<file path="src/rtl/hex_counter_ctrl.sv">
// hex_counter_ctrl: single-digit 7-segment counter controller.
//   Debounces the run (iSW0) and direction (iSW1) switches, generates the count
//   tick from a programmable prescaler, holds the digit and drives the segments.
//   A small register slave port (read latency 1) lets software override the
//   switches, set the tick period, load the digit and read status.
// Ports:
//   iCLK_50, iRST_n          clock, async active-low reset (released synchronously)
//   iSW0, iSW1               raw run / direction switches
//   iWR, iRD, iADDR, iWDATA  slave write/read strobes, address, write data
//   oRDATA                   registered read data, valid the cycle after iRD
//   oDIGIT, oHEX             current digit and its active-low segment pattern
//   oTICK, oWRAP             one-cycle pulses per count step / per wrap

// Per-switch debouncer: 2-FF synchronizer plus a stability counter. The output
// follows the synchronized input only after it has differed for DEBOUNCE_CYCLES
// consecutive cycles; any bounce back restarts the count.
module hex_counter_debounce #(
  parameter int DEBOUNCE_CYCLES = 1000000
) (
  input  logic clk,
  input  logic rstN,
  input  logic raw,
  output logic db
);
  localparam int CNT_W = $clog2(DEBOUNCE_CYCLES + 1);
  localparam logic [CNT_W-1:0] CNT_LAST = CNT_W'(DEBOUNCE_CYCLES - 1);

  logic [1:0]       syncPipe;
  logic [CNT_W-1:0] cnt;

  always_ff @(posedge clk or negedge rstN) begin
    if (!rstN) begin
      syncPipe <= '0;
      cnt      <= '0;
      db       <= 1'b0;
    end else begin
      syncPipe <= {syncPipe[0], raw};
      if (syncPipe[1] == db) begin
        cnt <= '0;
      end else if (cnt == CNT_LAST) begin
        cnt <= '0;
        db  <= syncPipe[1];
      end else begin
        cnt <= cnt + CNT_W'(1);
      end
    end
  end
endmodule

module hex_counter_ctrl #(
  parameter int DEBOUNCE_CYCLES = 1000000,
  parameter int PERIOD_W        = 26,
  parameter int PERIOD_RST      = 49999999,
  parameter int MAX_DIGIT       = 9
) (
  input  logic        iCLK_50,
  input  logic        iRST_n,
  input  logic        iSW0,
  input  logic        iSW1,
  input  logic        iWR,
  input  logic        iRD,
  input  logic [1:0]  iADDR,
  input  logic [31:0] iWDATA,
  output logic [31:0] oRDATA,
  output logic [3:0]  oDIGIT,
  output logic [6:0]  oHEX,
  output logic        oTICK,
  output logic        oWRAP
);
  localparam logic [0:0] ST_STOP = 1'b0;
  localparam logic [0:0] ST_RUN  = 1'b1;

  localparam logic [3:0]          MAX_D   = 4'(MAX_DIGIT);
  localparam logic [PERIOD_W-1:0] PER_RST = PERIOD_W'(PERIOD_RST);

  // Reset asserts asynchronously but releases on a clock edge.
  logic [1:0] rstPipe;
  logic       rstN;

  always_ff @(posedge iCLK_50 or negedge iRST_n) begin
    if (!iRST_n) rstPipe <= '0;
    else         rstPipe <= {rstPipe[0], 1'b1};
  end
  assign rstN = rstPipe[1];

  // Switch debouncing, one instance per switch.
  logic [1:0] swRaw;
  logic [1:0] swDb;
  assign swRaw = {iSW1, iSW0};

  for (genvar g = 0; g < 2; g++) begin : gDb
    hex_counter_debounce #(.DEBOUNCE_CYCLES(DEBOUNCE_CYCLES)) uDb (
      .clk  (iCLK_50),
      .rstN (rstN),
      .raw  (swRaw[g]),
      .db   (swDb[g])
    );
  end

  // Registers and state.
  logic [2:0]          ctrl;      // {UP_SW, RUN_SW, SW_OVR}
  logic [PERIOD_W-1:0] period;
  logic [PERIOD_W-1:0] presc;
  logic [3:0]          digit;
  logic [0:0]          state;

  logic runEff, upEff;
  assign runEff = ctrl[0] ? ctrl[1] : swDb[0];
  assign upEff  = ctrl[0] ? ctrl[2] : swDb[1];

  logic wrCtrl, wrPeriod, wrDigit, wrLoad;
  assign wrCtrl   = iWR && (iADDR == 2'd0);
  assign wrPeriod = iWR && (iADDR == 2'd1);
  assign wrDigit  = iWR && (iADDR == 2'd2);
  assign wrLoad   = wrPeriod || wrDigit;

  // A PERIOD/DIGIT write in the tick cycle wins: the tick is dropped.
  logic prescEnd, tickDue, wrapDue;
  assign prescEnd = (presc == period);
  assign tickDue  = (state == ST_RUN) && runEff && prescEnd && !wrLoad;
  assign wrapDue  = upEff ? (digit >= MAX_D) : (digit == 4'd0);

  logic [3:0] digitStep, digitLoad;
  assign digitStep = upEff ? (wrapDue ? 4'd0  : digit + 4'd1)
                           : (wrapDue ? MAX_D : digit - 4'd1);
  assign digitLoad = (iWDATA[3:0] > MAX_D) ? MAX_D : iWDATA[3:0];

  logic [PERIOD_W-1:0] periodLoad;
  assign periodLoad = (iWDATA[PERIOD_W-1:0] == '0) ? PERIOD_W'(1) : iWDATA[PERIOD_W-1:0];

  // Bits of iWDATA above the widest field are intentionally ignored.
  logic unusedWdata;
  assign unusedWdata = ^iWDATA;

  always_ff @(posedge iCLK_50 or negedge rstN) begin
    if (!rstN) begin
      ctrl   <= '0;
      period <= PER_RST;
      presc  <= '0;
      digit  <= '0;
      state  <= ST_STOP;
      oTICK  <= 1'b0;
      oWRAP  <= 1'b0;
    end else begin
      if (wrCtrl)   ctrl   <= iWDATA[2:0];
      if (wrPeriod) period <= periodLoad;

      case (state)
        ST_STOP: if (runEff)  state <= ST_RUN;
        default: if (!runEff) state <= ST_STOP;
      endcase

      // Prescaler only advances while running; every stop/start, load or
      // terminal count restarts the period. Direction changes leave it alone.
      if (wrLoad || (state == ST_STOP) || !runEff || prescEnd) presc <= '0;
      else                                                      presc <= presc + PERIOD_W'(1);

      if (wrDigit)      digit <= digitLoad;
      else if (tickDue) digit <= digitStep;

      oTICK <= tickDue;
      oWRAP <= tickDue && wrapDue;
    end
  end

  // Read path: registered, updated only on iRD.
  logic [31:0] rdMux;
  always_comb begin
    rdMux = '0;
    case (iADDR)
      2'd0:    rdMux = {29'd0, ctrl};
      2'd1:    rdMux = 32'(period);
      2'd2:    rdMux = {28'd0, digit};
      default: rdMux = {24'd0, digit, swDb[1], swDb[0], upEff, runEff};
    endcase
  end

  always_ff @(posedge iCLK_50 or negedge rstN) begin
    if (!rstN)    oRDATA <= '0;
    else if (iRD) oRDATA <= rdMux;
  end

  assign oDIGIT = digit;

  // Active-low segments, bit0 = a ... bit6 = g.
  always_comb begin
    oHEX = 7'b1111111;
    case (digit)
      4'h0: oHEX = 7'b1000000;
      4'h1: oHEX = 7'b1111001;
      4'h2: oHEX = 7'b0100100;
      4'h3: oHEX = 7'b0110000;
      4'h4: oHEX = 7'b0011001;
      4'h5: oHEX = 7'b0010010;
      4'h6: oHEX = 7'b0000010;
      4'h7: oHEX = 7'b1111000;
      4'h8: oHEX = 7'b0000000;
      4'h9: oHEX = 7'b0010000;
      4'hA: oHEX = 7'b0001000;
      4'hB: oHEX = 7'b0000011;
      4'hC: oHEX = 7'b1000110;
      4'hD: oHEX = 7'b0100001;
      4'hE: oHEX = 7'b0000110;
      default: oHEX = 7'b0001110;
    endcase
  end
endmodule

</file>
<file path="config.mk">
export PLATFORM = ihp-sg13g2
export DESIGN_NAME = hex_counter_ctrl
export DESIGN_NICKNAME = d
export VERILOG_FILES = /design/src/rtl/hex_counter_ctrl.sv
export SDC_FILE = /design/constraint.sdc
export NUM_CORES = 1
export LEC_CHECK = 0
export BUFFER_PORTS_ARGS = -buffer_cell sg13g2_buf_2
export CELL_PAD_IN_SITES_DETAIL_PLACEMENT = 1
export CELL_PAD_IN_SITES_GLOBAL_PLACEMENT = 2
export CORE_MARGIN = 20
export CORE_UTILIZATION = 30
export CTS_CLUSTER_DIAMETER = 30
export DETAILED_ROUTE_END_ITERATION = 8
export PLACE_DENSITY_LB_ADDON = 0.1
export SLEW_MARGIN = 20
export SYNTH_ARGS = -nofsm -noshare
export SYNTH_HDL_FRONTEND = slang
export SYNTH_SLANG_ARGS = --single-unit
</file>
<file path="constraint.sdc">
create_clock -name iCLK_50 -period 7.38 [get_ports iCLK_50]
set_input_delay 1.476 -clock iCLK_50 [delete_from_list [all_inputs] [get_ports iCLK_50]]
set_output_delay 1.476 -clock iCLK_50 [all_outputs]
set_load 0.01 [all_outputs]
</file>
# Yosys cells after proc, flatten, opt, wreduce, memory -nomap -nowiden
# Memory sizes are Yosys's and may differ from the RTL's.
# Index checks and enable logic that the tools add are counted.
# word_totals
n_memories	1
mem_bits_ro	112
wordCells	69
reg_bits	142
out_inout_bits	45
in_bits	40
# mem_list
name	words	width	read_ports	rd_ports_with_merged_regs	wr	line	text
(no name shown)	16	7	1	0	0	188	case (digit)
# classes
muxes	17
eq_ne	7
n_lt_le_gt_ge	2
bitwise_logic	3
n_addsub	5
n_reduce_logical	19
# op_table
operator	n
two-way mux 20 bit	4
case mux 26 bit (3 select lines)	1
two-way mux 26 bit	2
adder 20 x 1 -> 20 bit (second input constant)	2
== test 20 bit (second input constant)	2
adder 26 x 1 -> 26 bit (second input constant)	1
== test 26 bit	1
logical NOT 26 bit	1
two-way mux 4 bit	6
logical AND 1 bit	7
adder 4 x 1 -> 4 bit (second input constant)	1
greater-or-equal comparator 4 bit (second input constant)	1
greater-than comparator 4 bit (second input constant)	1
logical NOT 4 bit	1
logical OR 1 bit	4
two-way mux 1 bit	4
AND reduction 2 bit	2
subtractor 4 x 1 -> 4 bit (second input constant)	1
NOT 1 bit	3
== test 1 bit	2
== test 2 x 1 -> 1 bit (second input constant)	1
== test 2 bit (second input constant)	1
logical NOT 1 bit	2
logical NOT 2 bit	1
nonzero test 2 bit	1

# Longest topological paths before layout
# logic_depth
depth_word	7
depth_mapped	9
ltp_nobuf	5

# By module
# A second synthesis with hierarchy kept.
# unflattened
cells_unflattened	717
area_unflattened_um2	12747.6
# modules_own_cells
module	seq_area_each_um2	n_inst	cells_each	area_per_inst_um2
hex_counter_ctrl	4409.0	1	483	8538.2
hex_counter_debounce	1126.7	2	117	2104.7

# Worst setup path before layout
# OpenSTA, ideal clock, no wires.
# synth_timing
path_kind	input -> register
from	input iADDR[1]
to	register digit[3], in the netlist oDIGIT[3]
setup_slack_ps	4803
required_ps	7263
setup_time_ps	117
arrival_time_ps	2460
path_buffers	3
path_stages	8
cell_sequence	buf_2 > nand3b_1 > buf_2 > and4_1 > nand4_1 > buf_1 > or4_1 > and3_1
# synth_via
elab_chain_cells	6
word_cells_on_any_way	9
cone_classes	2 x eq/ne; 1 x mux; 6 x reduce/logical
# synth_rtl
item	line	text
start: declaration	62	input logic [1:0] iADDR,
== test 2 x 1 -> 1 bit or == test 2 bit (tied branches)	113, 114	
logical AND 1 bit, on equally long branches	113, 114	
logical OR 1 bit	115	assign wrLoad = wrPeriod || wrDigit;
logical NOT 1 bit	120	assign tickDue = (state == ST_RUN) && runEff && prescEnd && !wrLoad;
logical AND 1 bit	120	
nonzero test 2 bit (no line)	-	
end signal: assignment	158	if (wrDigit) digit <= digitLoad;
end signal: assignment	159	else if (tickDue) digit <= digitStep;
end: declaration	104	logic [3:0] digit;
# Several ways; a longest one is shown, not always the timed one.
# A chain may end at the register's enable or synchronous reset.

# Worst setup path in the final report
# layout_timing
from	register digit[3], in the netlist oDIGIT[3]
to	output oHEX[6]
# layout_via
elab_chain_cells	1
# layout_rtl
item	line	text
memory (16 x 7 bit)	-	
end: declaration	66	output logic [6:0] oHEX,
# No other way between the ends.

==> results.cfg <==
[run_status]
status = complete, but fails checks
violations = fanout limit

[power_and_ir_drop]
power_density_mw_per_mm2 = 148
irDropWorstVdd_mv = 1.50
power.leakage_uw = 1.65

[final_layout]
layout_commonest_cell = dfrbpq_1
syn_to_final_growth_pct = 17.7
diodes = 0
num-nets-final = 870
drive_gt1_share_pct = 15.1
design_area_mm2 = 0.0146
final_cell_mix = dfrbpq_1 (136), nor2_1 (84), buf_2 (72)

[logic_synthesis]
yosysTopAreaCellShare_pct = 53.7
synth_cell_type_count = 34
ys_ff_latch = 136
synth.area.top_cells = dfrbpq_1 (54%), xnor2_1 (5.5%), nor2_1 (4.9%)
syn-instance-count = 700
synth_warnings = 1
synth_flop_cell = dfrbpq_1
synth_area_mm2 = 0.0124
yosys.area.top_type = dfrbpq_1
seq_area_frac_synth_pct = 53.7
syn_area_per_cell_um2 = 17.7

[timing]
period_needed_ns = 3.00
drv_fanout = 1
fin_skew_ns = 0.00463
fmax_mhz = 333
finalSetupViolations = 0
drv_slew = 0
tns_ns = 0
min_period_over_period_pct = 40.7
slew_headroom_pct = 79.8
worstMarginPinSlew_ns = 0.506
setup_slack_ns = 4.38
rsz0062_at_grt = no
hold_viol = 0

[floorplan]
io_pins = 85
die_w_um = 243
start_util_pct = 30.5
die_y_um = 243
std_cell_rows = 53
tapCellCount = 0
core-area_mm2 = 0.0407
die_area_mm2 = 0.0592

[clock_network]
cts_hold_buffers = 0
clockBufferDepth = 3
postCtsSetupRepairBufs = 0
cts.clk_slew.worst_paths_ns = 0.02
clock-root-buffer = buf_8
cts_buffers = 49
cts_tree = built
htree_levels = 5
cts-resized-gates = 0
clk_latency_ns = 0.37
cts_sinks = 136

[placement]
place_ws_ns = 4.47
port_buffers = 72
placed_area_mm2 = 0.0130
dp_hpwl_um = 21000
gp_congestion = 0.477

[worst_setup_path]
crit_type = flop to output port
crit_fanout = 8
crit_required_ns = 5.90
critPathLaunchType = flop
crit_arrival_ns = 1.53
worstSetupEndpointType = output port

[route]
vias = 5220
route.metal3.wl_um = 12300
route.metal4.wl_um = 142
vias_per_cell = 6.24
drt_first_pass_iters = 4
metal2_length_um = 14500
drtIter0Drc = 159
wl_um = 27000
drtAntennaViolNets = 0
route.detailed.drc = 0
highest_layer = Metal4
wl_per_cell_um = 32.3

[min_path]
min_path_type = flop to flop

[job]
max_cap_violations = 0

[global_routing]
grt_overflow = 0
grt_pass1_wl_um = 42100
grtUsageTotal_pct = 6.26
grt_pass1_vias = 5896
antenna_found_initial = 0
grt_start_max_net_pins = 17
[sequential cells by signal, summed over array words and instances (netlist names)]
| signal | cells |
|---|---|
| oRDATA | 26 |
| rstPipe | 2 |
| state | 1 |
| oDIGIT | 4 |
| gDb.uDb.cnt | 40 |
| oWRAP | 1 |
| gDb.uDb.syncPipe | 4 |
| presc | 26 |
| gDb.uDb.db | 2 |
| oTICK | 1 |
| period | 26 |
| ctrl | 3 |
[worst max-delay path, stage by stage (launching register included)]
cell and delay, ns:
dfrbpq_1 0.22, buf_1 0.16, buf_1 0.19, nor2b_1 0.23
nand2_1 0.09, o21ai_1 0.05, nand2_1 0.07, o21ai_1 0.05
buf_2 0.10
[stage by stage]
stage / total power, uW / std cells / hold slack, ns / utilization, %
2_1_floorplan: 1190 / 705 / 0.184 / -
3_3_place_gp: 1250 / 779 / 0.187 / 32.1
3_5_place_dp: 1260 / 779 / 0.185 / 32.1
4_1_cts: 2180 / 836 / 0.190 / 35.9
5_1_grt: 2240 / 836 / 0.192 / 35.9
6_report: 2170 / 836 / 0.188 / 35.9
[cell type report]
| class | count | area (um^2) |
|---|---|---|
| clock buffer | 49 | 1500 |
| clock inverter | 8 | 43.5 |
| fill | 2793 | 26100 |
| inverter | 29 | 158 |
| multi-input combinational | 482 | 5140 |
| sequential | 136 | 6660 |
| tie | 7 | 50.8 |
| timing repair buffer | 125 | 1040 |
[report_power, final]
group	internal [uW]	total [uW]	switching (uW)
clock	645	919	273
sequential	1060	1090	31.9
combinational	67.6	157	89.6
total	1770	2170	394
[synthesized netlist by cell type (all sizes together), types with 4 or more instances]
cell    number
dfrbpq     136
nor2        84
nand2       63
o21ai       53
buf         51
xnor2       47
xor2        41
inv         29
nand4       25
nor4        24
nand3       23
mux2        19
nor3        17
a21oi       14
and2        14
a22oi        8
and3         8
and4         7
nor2b        7
or2          7
mux4         4
nand3b       4
or3          4
or4          4
[path summary, 6_finish.rpt]
check	startpoint	end	slack (ns)	cells after the start
max in group asynchronous	rstPipe[1]$_DFF_PN0_	gDb[0].uDb.cnt[14]$_DFF_PN0_	5.72	6
max reg2reg	presc[11]$_DFF_PN0_	presc[22]$_DFF_PN0_	5.37	7
min	rstPipe[0]$_DFF_PN0_	rstPipe[1]$_DFF_PN0_	0.19	0
min reg2reg	rstPipe[0]$_DFF_PN0_	rstPipe[1]$_DFF_PN0_	0.19	0
max	oDIGIT[3]$_DFFE_PN0P_	oHEX[6]	4.38	8
min in group asynchronous	rstPipe[1]$_DFF_PN0_	presc[22]$_DFF_PN0_	0.37	0
[cells by family (layout without fill, tap and decap cells)]
family	Yosys count	in the layout	synth area share, %
AO/OA/AOI/OAI	78	78	6.04
XOR/XNOR	88	88	10.3
buffers and inverters	80	211	4.74
flip-flops	136	136	53.7
multiplexers	23	23	4.01
other	2	7	0.117
AND/OR/NAND/NOR	293	293	21.1
[layer usage]
metal	global-route usage [%]	vias up
Metal5	0	-
Metal4	0	0
Metal3	10.3	40
Metal2	15.3	2445
Metal1	-	2735
Power figures use the tool's default switching activity.
